### src/rtl/hazard_ctrl_pkg.sv
// Shared types and constants for the xgriscv hazard controller.
// Used by every hazard_ctrl file; HAZARD_PERF_CNT_EN adds the perf counters in the top.
package hazard_ctrl_pkg;
  localparam int RFIDX_WIDTH      = 5;
  localparam int WAIT_TIMEOUT_DEF = 255;

  typedef enum logic {
    HZ_RUN      = 1'b0,
    HZ_MEM_WAIT = 1'b1
  } hz_state_e;

  // Wait counter is at least 8 bits, wider only if the timeout needs it.
  function automatic int wcnt_width(input int timeout);
    return (timeout > 255) ? $clog2(timeout + 1) : 8;
  endfunction
endpackage

### src/rtl/hazard_ctrl_if.sv
// Pipeline-side view of the hazard controller: hazard sources in, stall/flush out.
// The master modport is the core datapath, the slave modport is hazard_ctrl.
interface hazard_ctrl_if;
  import hazard_ctrl_pkg::*;

  logic [RFIDX_WIDTH-1:0] rs1D, rs2D, rdE;
  logic rs1_usedD, rs2_usedD;
  logic memtoregE, redirectE;
  logic dmem_reqM, dmem_readyM;
  logic stallF, stallD, flushD, flushE, stallE, stallM, flushW;

  modport master (
    output rs1D, rs2D, rs1_usedD, rs2_usedD, rdE, memtoregE, redirectE,
           dmem_reqM, dmem_readyM,
    input  stallF, stallD, flushD, flushE, stallE, stallM, flushW
  );

  modport slave (
    input  rs1D, rs2D, rs1_usedD, rs2_usedD, rdE, memtoregE, redirectE,
           dmem_reqM, dmem_readyM,
    output stallF, stallD, flushD, flushE, stallE, stallM, flushW
  );
endinterface

### src/rtl/hazard_perf_cnt.sv
// Saturating event counter with increment enable; sticks at all-ones.
module hazard_perf_cnt #(
  parameter int W = 32
) (
  input  logic         clk,
  input  logic         rstn,
  input  logic         inc,
  output logic [W-1:0] cnt
);
  always_ff @(posedge clk) begin
    if (!rstn)              cnt <= '0;
    else if (inc && !(&cnt)) cnt <= cnt + 1'b1;
  end
endmodule

### src/rtl/hazard_ctrl.sv
// Stall/flush generation for load-use, redirect and data-memory wait hazards.
// Define HAZARD_PERF_CNT_EN to add the lu/memwait/redirect performance counters.
module hazard_ctrl
  import hazard_ctrl_pkg::*;
#(
  parameter int WAIT_TIMEOUT = WAIT_TIMEOUT_DEF,
  parameter int CNT_WIDTH    = 32
) (
  input  logic                 clk,
  input  logic                 rstn,
  hazard_ctrl_if.slave         hz,
`ifdef HAZARD_PERF_CNT_EN
  output logic [CNT_WIDTH-1:0] lu_cnt,
  output logic [CNT_WIDTH-1:0] memwait_cnt,
  output logic [CNT_WIDTH-1:0] redirect_cnt,
`endif
  output logic                 err_timeout
);
  localparam int WCW = wcnt_width(WAIT_TIMEOUT);
  localparam logic [WCW-1:0] TO = WCW'(WAIT_TIMEOUT);

  hz_state_e      state;
  logic [WCW-1:0] wcnt;

  logic lu, freeze, run_ok, redir, lu_hold;

  always_comb begin
    lu = hz.memtoregE && (hz.rdE != '0) &&
         ((hz.rs1_usedD && (hz.rdE == hz.rs1D)) ||
          (hz.rs2_usedD && (hz.rdE == hz.rs2D)));
    // Waiting state keeps the freeze until ready, regardless of the request level.
    freeze  = rstn && ((state == HZ_RUN)      ? (hz.dmem_reqM && !hz.dmem_readyM)
                                              : !hz.dmem_readyM);
    run_ok  = rstn && (state == HZ_RUN) && !freeze;
    redir   = run_ok && hz.redirectE;
    lu_hold = run_ok && lu && !hz.redirectE;

    hz.stallF = freeze | lu_hold;
    hz.stallD = freeze | lu_hold;
    hz.flushD = redir;
    hz.flushE = redir | lu_hold;
    hz.stallE = freeze;
    hz.stallM = freeze;
    hz.flushW = freeze;
  end

  always_ff @(posedge clk) begin
    if (!rstn) begin
      state       <= HZ_RUN;
      wcnt        <= '0;
      err_timeout <= 1'b0;
    end else begin
      case (state)
        HZ_RUN: begin
          if (freeze) begin
            state <= HZ_MEM_WAIT;
            wcnt  <= '0;
          end
        end
        HZ_MEM_WAIT: begin
          if (hz.dmem_readyM) state <= HZ_RUN;
          // Timeout only flags; the freeze carries on until memory answers.
          if (wcnt != TO) begin
            wcnt <= wcnt + 1'b1;
            if (wcnt + 1'b1 == TO) err_timeout <= 1'b1;
          end
        end
      endcase
    end
  end

`ifdef HAZARD_PERF_CNT_EN
  hazard_perf_cnt #(.W(CNT_WIDTH)) u_lu_cnt (
    .clk(clk), .rstn(rstn), .inc(lu_hold), .cnt(lu_cnt)
  );
  hazard_perf_cnt #(.W(CNT_WIDTH)) u_memwait_cnt (
    .clk(clk), .rstn(rstn), .inc(freeze), .cnt(memwait_cnt)
  );
  hazard_perf_cnt #(.W(CNT_WIDTH)) u_redirect_cnt (
    .clk(clk), .rstn(rstn), .inc(redir), .cnt(redirect_cnt)
  );
`endif
endmodule
### src/flat_wrapper.sv
// flat-port wrapper written by rule: the top's interface ports become plain ports
module hazard_ctrl_flat import hazard_ctrl_pkg::*;
#(
  parameter int WAIT_TIMEOUT = WAIT_TIMEOUT_DEF,
  parameter int CNT_WIDTH    = 32
)
  (clk, rstn, err_timeout, hz_rs1D, hz_rs2D, hz_rs1_usedD, hz_rs2_usedD, hz_rdE, hz_memtoregE, hz_redirectE, hz_dmem_reqM, hz_dmem_readyM, hz_stallF, hz_stallD, hz_flushD, hz_flushE, hz_stallE, hz_stallM, hz_flushW);
  hazard_ctrl_if hz_i ();
  input  logic clk;
  input  logic rstn;
  output logic err_timeout;
  input wire logic [$bits(hz_i.rs1D)-1:0] hz_rs1D;
  input wire logic [$bits(hz_i.rs2D)-1:0] hz_rs2D;
  input wire logic [$bits(hz_i.rs1_usedD)-1:0] hz_rs1_usedD;
  input wire logic [$bits(hz_i.rs2_usedD)-1:0] hz_rs2_usedD;
  input wire logic [$bits(hz_i.rdE)-1:0] hz_rdE;
  input wire logic [$bits(hz_i.memtoregE)-1:0] hz_memtoregE;
  input wire logic [$bits(hz_i.redirectE)-1:0] hz_redirectE;
  input wire logic [$bits(hz_i.dmem_reqM)-1:0] hz_dmem_reqM;
  input wire logic [$bits(hz_i.dmem_readyM)-1:0] hz_dmem_readyM;
  output wire logic [$bits(hz_i.stallF)-1:0] hz_stallF;
  output wire logic [$bits(hz_i.stallD)-1:0] hz_stallD;
  output wire logic [$bits(hz_i.flushD)-1:0] hz_flushD;
  output wire logic [$bits(hz_i.flushE)-1:0] hz_flushE;
  output wire logic [$bits(hz_i.stallE)-1:0] hz_stallE;
  output wire logic [$bits(hz_i.stallM)-1:0] hz_stallM;
  output wire logic [$bits(hz_i.flushW)-1:0] hz_flushW;
  assign hz_i.rs1D = hz_rs1D;
  assign hz_i.rs2D = hz_rs2D;
  assign hz_i.rs1_usedD = hz_rs1_usedD;
  assign hz_i.rs2_usedD = hz_rs2_usedD;
  assign hz_i.rdE = hz_rdE;
  assign hz_i.memtoregE = hz_memtoregE;
  assign hz_i.redirectE = hz_redirectE;
  assign hz_i.dmem_reqM = hz_dmem_reqM;
  assign hz_i.dmem_readyM = hz_dmem_readyM;
  assign hz_stallF = hz_i.stallF;
  assign hz_stallD = hz_i.stallD;
  assign hz_flushD = hz_i.flushD;
  assign hz_flushE = hz_i.flushE;
  assign hz_stallE = hz_i.stallE;
  assign hz_stallM = hz_i.stallM;
  assign hz_flushW = hz_i.flushW;
  hazard_ctrl #(.WAIT_TIMEOUT(WAIT_TIMEOUT), .CNT_WIDTH(CNT_WIDTH)) u_core (.clk(clk), .rstn(rstn), .hz(hz_i), .err_timeout(err_timeout));
endmodule
### config.mk
export PLATFORM = asap7
export DESIGN_NAME = hazard_ctrl_flat
export DESIGN_NICKNAME = d
export VERILOG_FILES = /design/src/rtl/hazard_ctrl_pkg.sv /design/src/rtl/hazard_ctrl_if.sv /design/src/rtl/hazard_perf_cnt.sv /design/src/rtl/hazard_ctrl.sv /design/src/flat_wrapper.sv
export SDC_FILE = /design/constraint.sdc
export NUM_CORES = 1
export LEC_CHECK = 0
export BUFFER_PORTS_ARGS = -buffer_cell BUFx2_ASAP7_75t_R
export CAP_MARGIN = 25
export CORE_MARGIN = 1
export CORE_UTILIZATION = 50
export CORNER = BC
export CTS_BUF_LIST = BUFx4_ASAP7_75t_R
export DETAILED_ROUTE_END_ITERATION = 12
export PLACE_DENSITY = 0.86
export SYNTH_ARGS = -nofsm -noshare
export SYNTH_HDL_FRONTEND = slang
export SYNTH_SLANG_ARGS = --single-unit
### constraint.sdc
# times in ps, capacitances in fF
create_clock -name clk -period 310 [get_ports clk]
set_input_delay 15.5 -clock clk [delete_from_list [all_inputs] [get_ports clk]]
set_output_delay 15.5 -clock clk [all_outputs]
set_load 2 [all_outputs]
# == Word level (Yosys, flattened, before mapping) ==
# Cells that the tools add are included.
# word_totals
regBits,10
# classes
add_sub_neg,1
muxes,7
bitwise_logic,3
reduce_logical,18
n_eq_ne,6
# ops
cell,count
8-bit 2-to-1 mux,2
8-bit one-hot mux with 2 select lines,1
1-bit logical AND,11
5-bit == test,2
8-bit by 1-bit adder with 8-bit output (second input constant),1
8-bit == test (second input constant),1
8-bit inequality test (second input constant),1
5-bit nonzero test,1
2-bit inequality test (second input constant),2
1-bit logical NOT,3
1-bit 2-to-1 mux,3
3-bit AND reduction,1
1-bit bitwise OR,2
1-bit one-hot mux with 2 select lines,1
2-bit AND reduction,1
1-bit logical OR,1
1-bit inverter,1

# == Depth between registers and ports, before layout ==
# Gate-level depths: netlist of the first run.
# logic_depth
word_depth,9
ltp_mapped,7

# == Worst setup path before layout of the first run ==
# OpenSTA, ideal clock, no wires.
# synth_timing
path_kind,reg-to-reg
startpoint,reg u_core.wcnt[2]
endpoint,reg u_core.wcnt[1]
t_required_ps,294.7
path_buffers,0
t_arrival_ps,168.7
stages_incl_launch_ff,6
setup_time_ps,15.3
path_slack_ps,126.1
period_less_slack_ps,183.9
cell_sequence,DFFHQNx1 OR3x1 OR5x1 OA21x2 NOR2x2 AO221x2
# synth_between
elab_chain_len,3
# synth_rtl
element,line_no,rtl
"start, declared",hazard_ctrl.sv:23,logic [WCW-1:0] wcnt;
"start signal, assigned",hazard_ctrl.sv:64,wcnt <= wcnt + 1'b1;
8-bit inequality test,hazard_ctrl.sv:63,if (wcnt != TO) begin
2-bit inequality test (no line),--,
2-bit AND reduction (no line),--,
# No other way between the ends.
# A chain may end at the register's enable or synchronous reset.

# == Final worst setup path of the first run ==
# layout_timing
startpoint,reg u_core.state
endpoint,out hz_flushE
# layout_between
elab_chain_len,7
word_cells_on_any_way,10
cone_classes,mux (1); bitwise (2); reduce/logical (7)
# layout_rtl
element,line_no,rtl
"start, declared",hazard_ctrl.sv:22,hz_state_e state;
"start signal, assigned",hazard_ctrl.sv:49,state <= HZ_RUN;
"start signal, assigned",hazard_ctrl.sv:56,state <= HZ_MEM_WAIT;
"start signal, assigned",hazard_ctrl.sv:61,if (hz.dmem_readyM) state <= HZ_RUN;
1-bit 2-to-1 mux,hazard_ctrl.sv:32,freeze = rstn && ((state == HZ_RUN) ? (hz.dmem_reqM && !hz.dmem_readyM)
1-bit logical AND,hazard_ctrl.sv:32,
1-bit logical NOT,hazard_ctrl.sv:34,run_ok = rstn && (state == HZ_RUN) && !freeze;
1-bit logical AND (*),hazard_ctrl.sv:34,
1-bit logical AND (2 in series),hazard_ctrl.sv:36,lu_hold = run_ok && lu && !hz.redirectE;
1-bit bitwise OR (*),hazard_ctrl.sv:41,hz.flushE = redir | lu_hold;
"end, declared",flat_wrapper.sv:24,output wire logic [$bits(hz_i.flushE)-1:0] hz_flushE;
# Mark *: on every way between the ends. The rest lies on a longest branch, timed or not.

==> results.tsv, run 1 <==
stage	metric	value	unit
worst_setup_path	critical path depth	6	
power	Pleak	0.00888	uW
cts	CTS Sinks	10	
worst_setup_path	Critical Path Start	u_core.state$_SDFF_PN0_	
floorplanning	FP Rows	17	
route	Vias per Instance	5.80	
logic_synthesis	library cells used by synthesis	29	
power	peak supply drop	3.02	mV
worst_setup_path	Worst Reg-to-Reg Cells	5	
placement	IO Port Bufs	30	
floorplanning	Die Width	6.76	um
route	Routed WL per cell	1.40	um
worst_setup_path	R2R Path Start	u_core.wcnt[2]$_SDFFE_PN0P_	
layout	area delta synth->final	28.2	%
floorplanning	initial core utilization	52.6	%
cts	clock latency on the worst-skew pair	36	ps
worst_setup_path	Worst Setup Path Type	flop to primary output	
power	register share of total power	41.1	%
timing	max-slew violation count	0	
cts	Clk pin slew, worst setup/hold paths	12	ps
route	Vias	934	
worst_setup_path	startpoint types	flop	
worst_setup_path	critical path's slowest cell	DFFHQNx1	
timing	fin crit period	214	ps
logic_synthesis	Avg Inst Size Synth	0.117	um^2
power	Switching Share	26.5	%
power	combinational share of power	24.8	%
floorplanning	die height	6.76	um
worst_setup_path	largest stage delay on the critical path	61	ps
logic_synthesis	Area contributors post-synth	DFFHQNx1, XNOR2x2, AOI21x1	
worst_setup_path	critical path cell sequence	INVx4 -> AO31x2 -> NOR2x1 -> AND2x2 -> AO21x1 -> BUFx2	
placement	post-DP HPWL	185	um
global_routing	GRT overflow	0	
layout	share of cells above drive strength 1	52.0	%
cts	CTS tree	done	
logic_synthesis	mapped cell area	11.3	um^2
placement	dpl cells	156	
layout	Final nets	151	
timing	RSZ-0062 raised after global routing	no	
floorplanning	Ports	31	
logic_synthesis	Net Count, Synth	120	
logic_synthesis	gate count after technology mapping	97	
timing	Clock Skews	0.984	ps
timing	PnR worst setup slack	96.3	ps
timing	fmax	4.68	GHz
logic_synthesis	Ys Warns	1	
job	Max Cap Viol	0	
power	P_int	91.0	uW
worst_setup_path	worst r2r dst	u_core.wcnt[1]$_SDFFE_PN0P_	
logic_synthesis	Synth Flop Type	DFFHQNx1	
logic_synthesis	Post-synth ARST share	0	%
global_routing	vias in the first global route	983	
worst_setup_path	Worst Path Buf+Inv	2	
cts	post-CTS setup buffer count	0	
global_routing	global-route wire length before repair	368	um
logic_synthesis	share of the synthesized area in the top cell type	25.7	%
timing	Rel. slew slack	80.2	%
worst_setup_path	critical path endpoint category	primary output	
worst_setup_path	Top delay family on crit path	flip-flops	
route	First DRT Iteration DRCs	33	
worst_setup_path	CP arrival	198	ps
timing	Slew @ Worst Pin	63.4	ps
route	final WL	225	um
worst_setup_path	crit path capture	hz_flushE	
floorplanning	Die ar.	45.7	um^2
global_routing	pin count of the biggest net entering global routing	9	
cts	Num CTS Buffers	3	
layout	Layout Cells excl Fill	161	
power	P per Cell Area	8520	nW/um^2
timing	final period utilization	68.9	%
timing	final hold vios	0	
min_path	Hold Path Class	input port to flop	
global_routing	overall global routing resource usage	6.56	%
logic_synthesis	Yosys top cell by area	DFFHQNx1	
worst_setup_path	r2r setup slk	122	ps
cts	Root Buffer	BUFx4	
placement	Setup WS pre-CTS	118	ps
timing	Final setup violation count	0	
worst_setup_path	required time of the critical path	295	ps
placement	Routability Congestion	0.496	
logic_synthesis	sequential share of the synthesized area	25.7	%
power	Net Switching	32.8	uW
logic_synthesis	Yosys reg bits	10	
timing	setup tns final	0	ps
route	Routed Antenna Nets	0	
worst_setup_path	crit-path max FO	8	
cts	clock tree buffer depth	2	
status	status	complete, no violations	
layout	fillers	130	
route	DR pass1 iterations	4	
power	clock network fraction of design power	34.1	%
layout	Diodes inserted	0	
cts	CTS H-tree depth	1	
floorplanning	core area	21.6	um^2
timing	WHS	2.83	ps
route	Residual DRC	0	
-- power by group through the flow --
stage / logic [uW] / registers, uW / clock network [uW]
finish: 30.7 / 50.9 / 42.2
floorplan: 20.9 / 51.6 / 0
detailed placement: 30.4 / 52.4 / 0
CTS: 30.8 / 50.9 / 42.6
global route: 31.8 / 50.9 / 44.2
global placement: 30.2 / 52.4 / 0
-- logic make-up after synthesis --
logic type / share of synthesized area, %
and+or+nand+nor: 26.7
AOI/OAI and AO/OA: 26.9
buffers and inverters: 10.8
DFF: 25.7
xor gates and xnor gates: 9.90
-- layout make-up --
class                   instances  area [um^2]  share of cell area, %
clock inverters                 1       0.0583                  0.401
multi-input cells              65         7.20                   49.5
flip-flops and latches         10         2.92                   20.1
inverters                      17        0.802                   5.52
clock buffers                   3        0.306                   2.11
well taps                      34        0.991                   6.82
repair buffers                 31         2.26                   15.5
-- flip-flops by register name, summed over array words and instances (netlist names) --
register            count
u_core.err_timeout      1
u_core.state            1
u_core.wcnt             8
-- metrics by stage --
step	area (um^2)	total power [uW]	util, %
global placement	14.1	82.6	65.4
finish	14.5	124	67.4
global route	14.5	127	67.4
CTS	14.5	124	67.4
detailed placement	14.1	82.8	65.4
floorplan	11.3	72.5	-
-- worst min-delay path by stage --
stage                                         start  cells past startpoint                         endpoint
finish                                 hz_dmem_reqM                      2          u_core.state$_SDFF_PN0_
global route                           hz_dmem_reqM                      2          u_core.state$_SDFF_PN0_
CTS                                    hz_dmem_reqM                      2          u_core.state$_SDFF_PN0_
detailed placement  u_core.err_timeout$_SDFFE_PN0P_                      1  u_core.err_timeout$_SDFFE_PN0P_
global placement    u_core.err_timeout$_SDFFE_PN0P_                      1  u_core.err_timeout$_SDFFE_PN0P_
floorplan                                      rstn                      1      u_core.wcnt[2]$_SDFFE_PN0P_
-- placed cells by master (no fill, tap or decap), types with 3 or more instances in the layout --
master    count
BUFx2        31
INVx1        15
DFFHQNx1     10
XNOR2x2       7
AND2x2        6
OA21x2        6
AOI21x1       6
AND3x1        5
AO21x1        5
NOR2x1        4
OR4x1         4
OA211x2       3
AND4x1        3
OR3x1         3
BUFx4         3
-- per-layer routing --
layer	wire [um]	global-route usage [%]
M4	17	3.08
M2	76	11.8
M7	0	0
M3	107	12.9
M5	23	4.63
M6	0	0
-- Yosys cell counts, drive strengths merged, types with 2 or more instances --
cell and instances:
OR2 2, BUF 5, AND2 6, OA211 3
AND3 6, AND4 3, DFFHQN 10, XNOR2 7
AOI21 6, OR4 4, INV 17, AO21 5
OA21 6, OR3 3, OR5 2, NOR2 5
-- repair_timing --
action | in CTS | in global routing
hold buffers | 1 | 0
resized for setup | 0 | 0
hold endpoints to repair | 1 | 0
Power figures use the tool's default switching activity.
==> run 2, diff against run 1 <==
--- a/config.mk
+++ b/config.mk
@@ -5,14 +5,15 @@
 export SDC_FILE = /design/constraint.sdc
 export NUM_CORES = 1
 export LEC_CHECK = 0
+export ABC_AREA = 1
 export BUFFER_PORTS_ARGS = -buffer_cell BUFx2_ASAP7_75t_R
 export CAP_MARGIN = 25
 export CORE_MARGIN = 1
-export CORE_UTILIZATION = 50
+export CORE_UTILIZATION = 48
 export CORNER = BC
 export CTS_BUF_LIST = BUFx4_ASAP7_75t_R
 export DETAILED_ROUTE_END_ITERATION = 12
-export PLACE_DENSITY = 0.86
+export PLACE_DENSITY = 0.85
 export SYNTH_ARGS = -nofsm -noshare
 export SYNTH_HDL_FRONTEND = slang
 export SYNTH_SLANG_ARGS = --single-unit
==> constraint.sdc (replaced) <==
# times in ps, capacitances in fF
create_clock -name clk -period 180 [get_ports clk]
set_input_delay 9 -clock clk [delete_from_list [all_inputs] [get_ports clk]]
set_output_delay 9 -clock clk [all_outputs]
set_load 2 [all_outputs]
==> results.tsv, run 2 <==
stage	metric	value	unit	change
timing	PnR worst setup slack	8.22	ps	was 96.3 ps
cts	Num CTS Buffers	3		unchanged
timing	Slew @ Worst Pin	47.2	ps	was 63.4 ps
floorplanning	Ports	31		unchanged
cts	clock tree buffer depth	2		unchanged
logic_synthesis	most numerous cell in the Yosys netlist	INVx1		unchanged
global_routing	global-route wire length before repair	423	um	was 368 um
logic_synthesis	Synth Flop Type	DFFHQNx1		unchanged
route	Residual DRC	0		unchanged
worst_setup_path	crit-path max FO	2		was 8
logic_synthesis	sequential share of the synthesized area	23.3	%	was 25.7%
logic_synthesis	Avg Inst Size Synth	0.127	um^2	was 0.117 um^2
timing	fin crit period	172	ps	
logic_synthesis	Yosys top cell by area	DFFHQNx1		unchanged
layout	most common cell after layout, fill and taps aside	BUFx2		unchanged
layout	area delta synth->final	34.7	%	was 28.2%
cts	clock latency on the worst-skew pair	36	ps	about the same
min_path	hold worst-path end	u_core.wcnt[5]$_SDFFE_PN0P_		was u_core.state$_SDFF_PN0_
floorplanning	Die Width	7.11	um	was 6.76 um
timing	Rel. slew slack	85.3	%	was 80.2%
placement	IO Port Bufs	30		unchanged
layout	Diodes inserted	0		unchanged
job	Max Cap Viol	0		unchanged
cts	CTS tree	done		unchanged
floorplanning	initial core utilization	50.8	%	was 52.6%
placement	dpl cells	167		was 156
timing	Final setup violation count	0		unchanged
logic_synthesis	fraction of the mapped netlist area in adder cells	0	%	unchanged
route	final WL	245	um	was 225 um
worst_setup_path	critical path cell sequence	OA211x2 -> AND3x1 -> OAI21x1 -> NAND2x1 -> BUFx2		was INVx4 -> AO31x2 -> NOR2x1 -> AND2x2 -> AO21x1 -> BUFx2
cts	Root Buffer	BUFx4		unchanged
route	DR pass1 iterations	2		was 4
floorplanning	core area	24.7	um^2	was 21.6 um^2
layout	Layout Cells excl Fill	176		was 161
route	Vias	966		was 934
worst_setup_path	Critical Path Start	u_core.state$_SDFF_PN0_		unchanged
worst_setup_path	critical path endpoint category	primary output		unchanged
logic_synthesis	Net Count, Synth	122		was 120
global_routing	pin count of the biggest net entering global routing	9		unchanged
logic_synthesis	Post-synth top cells	INVx1, AOI21x1, DFFHQNx1		was INVx1, DFFHQNx1, XNOR2x2
route	First DRT Iteration DRCs	9		was 33
worst_setup_path	CP arrival	163	ps	was 198 ps
power	peak supply drop	4.65	mV	was 3.02 mV
layout	max reg flops	8		unchanged
placement	post-DP HPWL	204	um	was 185 um
worst_setup_path	critical path's slowest cell	DFFHQNx2		was DFFHQNx1
worst_setup_path	Worst Path Buf+Inv	1		was 2
worst_setup_path	worst r2r dst	u_core.wcnt[6]$_SDFFE_PN0P_		was u_core.wcnt[1]$_SDFFE_PN0P_
worst_setup_path	Worst Reg-to-Reg Cells	8		was 5
status	status	complete, no violations		unchanged
min_path	Hold Startpoint	rstn		was hz_dmem_reqM
layout	share of cells above drive strength 1	52.9	%	was 52.0%
layout	Regs by FF count	u_core.wcnt (8), u_core.err_timeout (1), u_core.state (1)		unchanged
global_routing	overall global routing resource usage	6.56	%	about the same
cts	CTS H-tree depth	1		unchanged
floorplanning	die height	7.11	um	was 6.76 um
worst_setup_path	Top delay family on crit path	flip-flops		unchanged
logic_synthesis	largest family of logic cells by synthesized area	simple AND/OR/NAND/NOR gates		was compound AO/OA/AOI/OAI gates
placement	Routability Congestion	0.516		was 0.496
timing	fmax	5.82	GHz	
timing	final period utilization	95.4	%	
timing	final hold vios	0		unchanged
worst_setup_path	startpoint types	flop		unchanged
layout	final instance area	16.9	um^2	was 14.5 um^2
logic_synthesis	Ys Warns	1		unchanged
worst_setup_path	Worst Setup Path Type	flop to primary output		unchanged
min_path	Hold Path Class	input port to flop		unchanged
route	Routed Antenna Nets	0		unchanged
layout	most frequent cells in the layout	BUFx2, INVx1, AOI21x1		was BUFx2, INVx1, DFFHQNx1
placement	Area after DPL	16.1	um^2	was 14.1 um^2
min_path	hold path cells	4		was 2
logic_synthesis	complex-gate fraction of the synthesized area	14.7	%	was 26.9%
worst_setup_path	largest stage delay on the critical path	42	ps	was 61 ps
logic_synthesis	simple-gate area share of the yosys netlist	38.9	%	was 26.7%
floorplanning	FP Rows	18		was 17
timing	Clock Skews	1.55	ps	was 0.984 ps
logic_synthesis	Post-synth ARST share	0	%	unchanged
logic_synthesis	Yosys reg bits	10		unchanged
logic_synthesis	share of the synthesized area in the top cell type	23.3	%	was 25.7%
cts	CTS Sinks	10		unchanged
power	P per Cell Area	14100	nW/um^2	was 8520 nW/um^2
cts	Clk pin slew, worst setup/hold paths	12	ps	about the same
global_routing	vias in the first global route	998		was 983
worst_setup_path	R2R Path Start	u_core.wcnt[1]$_SDFFE_PN0P_		was u_core.wcnt[2]$_SDFFE_PN0P_
logic_synthesis	mapped cell area	12.5	um^2	was 11.3 um^2
logic_synthesis	gate count after technology mapping	99		was 97
logic_synthesis	Area contributors post-synth	DFFHQNx1, AOI21x1, NAND3x1		was DFFHQNx1, XNOR2x2, AOI21x1
floorplanning	Die ar.	50.5	um^2	was 45.7 um^2
layout	Final nets	164		was 151
layout	Top reg by flops	u_core.wcnt		unchanged
route	Routed WL per cell	1.39	um	was 1.40 um
worst_setup_path	required time of the critical path	171	ps	was 295 ps
timing	RSZ-0062 raised after global routing	no		unchanged
route	Vias per Instance	5.49		was 5.80
power	Pleak	0.0111	uW	was 0.00888 uW
placement	Setup WS pre-CTS	6.72	ps	was 118 ps
worst_setup_path	r2r setup slk	11	ps	was 122 ps
logic_synthesis	post-synthesis xor/xnor area fraction	15.4	%	was 9.90%
timing	max-slew violation count	0		unchanged
global_routing	GRT overflow	0		unchanged
logic_synthesis	library cells used by synthesis	25		was 29
run 2: power breakdown:
| group | leakage [uW] | internal, uW | switching, uW |
|---|---|---|---|
| logic | 0.00904 | 36.6 | 30.7 |
| registers | 0.00173 | 86.3 | 1.35 |
| clock network | 0.000304 | 52.7 | 29.6 |
| total | 0.0111 | 176 | 61.6 |
run 2: what timing repair did:
item                       in CTS  in global routing
resized for setup               1                  0
hold endpoints to repair        9                  0
hold buffers                    3                  0
setup buffers                   2                  0
setup endpoints to repair       3                  0
run 2: worst register-to-register path, stage by stage (launching register included):
cell and delay [ps]:
DFFHQNx1 44, NOR2x2 16, NAND2x2 14, NOR2x2 12, NAND3x2 15, AOI21x1 24
BUFx6f 22, NAND3x1 11, AOI21x1 9
run 2: cell families after synthesis:
logic type,after synthesis
AND/OR/NAND/NOR,43
buffers and inverters,18
AO/OA/AOI/OAI,16
XOR/XNOR,12
flip-flops,10
run 2: cell type report:
cell class | instances | area, um^2
Inverter | 14 | 0.671
Sequential cell | 10 | 2.95
Multi-Input combinational cell | 71 | 8.63
Timing Repair Buffer | 41 | 3.16
Clock buffer | 4 | 0.408
Fill cell | 125 | 7.80
Tap cell | 36 | 1.05
run 2: worst max-delay path by stage:
stage	cells after the start	end
5_1_grt	5	hz_stallD
2_1_floorplan	7	u_core.wcnt[0]$_SDFFE_PN0P_
3_5_place_dp	8	u_core.wcnt[6]$_SDFFE_PN0P_
4_1_cts	5	hz_stallD
3_3_place_gp	8	u_core.wcnt[6]$_SDFFE_PN0P_
6_report	5	hz_stallD
run 2: through the flow:
stage | hold slack [ps] | util, % | total power, uW | setup TNS, ps
finish | 2.72 | 68.4 | 237 | 0
global route | 3.12 | 68.4 | 242 | 0
CTS | 1.46 | 68.4 | 237 | 0
detailed placement | 27.9 | 65.1 | 154 | 0
global placement | 27.7 | 65.1 | 154 | 0
floorplan | 7.75 | - | 132 | -1.89
run 2: routing by layer:
layer,GRT usage [%],up-vias,part of all wire (%),wire length (um)
M1,-,398,-,-
M2,12.7,492,33,82
M3,12.8,61,47,116
M4,4.17,15,12,30
M5,2.56,0,6.1,15
M6,0,0,0,0
M7,0,-,0,0
==> run 3, diff against run 2 <==
--- a/config.mk
+++ b/config.mk
@@ -9,7 +9,7 @@
 export BUFFER_PORTS_ARGS = -buffer_cell BUFx2_ASAP7_75t_R
 export CAP_MARGIN = 25
 export CORE_MARGIN = 1
-export CORE_UTILIZATION = 48
+export CORE_UTILIZATION = 50
 export CORNER = BC
 export CTS_BUF_LIST = BUFx4_ASAP7_75t_R
 export DETAILED_ROUTE_END_ITERATION = 12
==> constraint.sdc (replaced) <==
# times in ps, capacitances in fF
create_clock -name clk -period 170 [get_ports clk]
set_input_delay 8.5 -clock clk [delete_from_list [all_inputs] [get_ports clk]]
set_output_delay 8.5 -clock clk [all_outputs]
set_load 2 [all_outputs]
==> results.tsv, run 3 (same netlist as run 2, synthesis figures left out) <==
stage	metric	value	unit	change
layout	Diodes inserted	0		unchanged
status	status	complete, no violations		unchanged
layout	Top reg by flops	u_core.wcnt		unchanged
timing	fmax	5.89	GHz	
min_path	hold worst-path end	u_core.wcnt[5]$_SDFFE_PN0P_		unchanged
route	Vias	969		was 966
cts	CTS Sinks	10		unchanged
floorplanning	Ports	31		unchanged
route	M2 WL	75	um	was 82 um
layout	Regs by FF count	u_core.wcnt (8), u_core.err_timeout (1), u_core.state (1)		unchanged
timing	Clock Skews	1.64	ps	was 1.55 ps
worst_setup_path	startpoint types	flop		unchanged
worst_setup_path	Worst Reg-to-Reg Cells	8		unchanged
layout	final instance area	17.3	um^2	was 16.9 um^2
global_routing	GRT overflow	0		unchanged
layout	most frequent cells in the layout	BUFx2, INVx1, BUFx3		was BUFx2, INVx1, AOI21x1
floorplanning	die height	7.00	um	was 7.11 um
floorplanning	Die Width	7.00	um	was 7.11 um
timing	final period utilization	99.8	%	
layout	Layout Cells excl Fill	181		was 176
floorplanning	Die ar.	49.1	um^2	was 50.5 um^2
layout	max reg flops	8		unchanged
job	Max Cap Viol	0		unchanged
floorplanning	initial core utilization	51.9	%	was 50.8%
timing	Final setup violation count	0		unchanged
cts	Root Buffer	BUFx4		unchanged
cts	CTS tree	done		unchanged
worst_setup_path	critical path's slowest cell	DFFHQNx2		unchanged
timing	max-slew violation count	0		unchanged
cts	Num CTS Buffers	3		unchanged
min_path	Hold Startpoint	rstn		unchanged
cts	CTS H-tree depth	1		unchanged
worst_setup_path	largest stage delay on the critical path	41	ps	was 42 ps
worst_setup_path	worst r2r dst	u_core.wcnt[0]$_SDFFE_PN0P_		was u_core.wcnt[6]$_SDFFE_PN0P_
timing	Slew @ Worst Pin	41.7	ps	was 47.2 ps
worst_setup_path	critical path endpoint category	primary output		unchanged
layout	share of cells above drive strength 1	54.5	%	was 52.9%
cts	Clk pin slew, worst setup/hold paths	13	ps	was 12 ps
route	final WL	235	um	was 245 um
route	WL M3	118	um	was 116 um
global_routing	overall global routing resource usage	6.73	%	was 6.56%
route	DR pass1 iterations	2		unchanged
worst_setup_path	required time of the critical path	162	ps	was 171 ps
worst_setup_path	Worst Setup Path Type	flop to primary output		unchanged
worst_setup_path	crit-path max FO	2		unchanged
timing	final hold vios	0		unchanged
route	Routed WL per cell	1.30	um	was 1.39 um
min_path	hold path cells	4		unchanged
timing	Rel. slew slack	87.0	%	was 85.3%
worst_setup_path	critical path cell sequence	OA211x2 -> AND3x1 -> OAI21x1 -> NAND2x1 -> BUFx2		unchanged
cts	clock tree buffer depth	2		unchanged
placement	post-DP HPWL	205	um	was 204 um
worst_setup_path	R2R Path Start	u_core.wcnt[1]$_SDFFE_PN0P_		unchanged
timing	fin crit period	170	ps	
layout	most common cell after layout, fill and taps aside	BUFx2		unchanged
layout	Final nets	169		was 164
route	DR WL M4	23	um	was 30 um
route	First DRT Iteration DRCs	16		was 9
power	Pleak	0.0116	uW	was 0.0111 uW
power	peak supply drop	7.24	mV	was 4.65 mV
global_routing	vias in the first global route	1074		was 998
layout	fin util	71.5	%	was 68.4%
placement	Routability Congestion	0.509		was 0.516
timing	PnR worst setup slack	0.283	ps	was 8.22 ps
route	Residual DRC	0		unchanged
route	Routed Antenna Nets	0		unchanged
placement	dpl cells	172		was 167
cts	clock latency on the worst-skew pair	36	ps	about the same
placement	Setup WS pre-CTS	6.80	ps	was 6.72 ps
floorplanning	FP Rows	18		unchanged
layout	area delta synth->final	37.8	%	was 34.7%
timing	RSZ-0062 raised after global routing	yes		was no
min_path	Hold Path Class	input port to flop		unchanged
worst_setup_path	CP arrival	161	ps	was 163 ps
placement	Area after DPL	16.5	um^2	was 16.1 um^2
layout	fillers	112		was 125
global_routing	pin count of the biggest net entering global routing	9		unchanged
timing	WHS	1.33	ps	was 2.72 ps
placement	IO Port Bufs	30		unchanged
global_routing	global-route wire length before repair	418	um	was 423 um
floorplanning	core area	24.1	um^2	was 24.7 um^2
route	Vias per Instance	5.35		was 5.49
worst_setup_path	r2r setup slk	9	ps	was 11 ps
power	P per Cell Area	14200	nW/um^2	was 14100 nW/um^2
## run 3: how the worst max path moves through the flow
stage	slack, ps	from	endpoint
final	0.3	u_core.state$_SDFF_PN0_	hz_stallD
after global routing	-4	u_core.state$_SDFF_PN0_	hz_stallD
after CTS	0.3	u_core.state$_SDFF_PN0_	hz_stallD
after detailed placement	7	u_core.wcnt[1]$_SDFFE_PN0P_	u_core.wcnt[1]$_SDFFE_PN0P_
after global placement	10	u_core.wcnt[1]$_SDFFE_PN0P_	u_core.wcnt[1]$_SDFFE_PN0P_
after floorplan	-10	u_core.wcnt[0]$_SDFFE_PN0P_	u_core.wcnt[0]$_SDFFE_PN0P_
## run 3: layer usage
metal / up-vias / track usage (%) / share of wire [%]
M7: - / 0 / 0
M5: 0 / 4.82 / 7.2
M6: 0 / 0 / 0
M2: 497 / 11.3 / 32
M1: 408 / - / -
M4: 19 / 3.29 / 9.8
M3: 45 / 13.7 / 50
## run 3: area by class of cell
cell class | instances | area [um^2] | share of cell area [%]
clock inverters | 1 | 0.0583 | 0.338
clock buffers | 3 | 0.306 | 1.77
repair buffers | 46 | 3.60 | 20.9
inverters | 14 | 0.671 | 3.89
flip-flops and latches | 10 | 2.95 | 17.1
well taps | 36 | 1.05 | 6.08
multi-input cells | 71 | 8.63 | 50.0
## run 3: power by group
group          total (uW)  switching, uW  internal (uW)
registers            92.7           1.45           91.2
clock network        79.2           35.3           43.9
logic                73.2           32.7           40.6
## run 3: per-stage QoR
| stage | power [uW] | TNS, ps |
|---|---|---|
| final | 245 | 0 |
| after global routing | 252 | -6.99 |
| after CTS | 246 | 0 |
| after detailed placement | 166 | 0 |
| after global placement | 165 | 0 |
| after floorplan | 139 | -40.4 |
## run 3: timing repair
item                                   CTS  global route
hold buffers                             3             0
setup endpoints to repair                4             2
cloned                                   0             0
endpoints found under the hold margin    9             0
gates resized for setup                  1             0
setup buffers                            2             0
## run 3: critical path, delay by kind of cell (launching register included)
kind                   cells  cell delay [ps]
AOI/OAI and AO/OA          2               34
buffers and inverters      1               17
DFF                        1               41
and+or+nand+nor            2               32
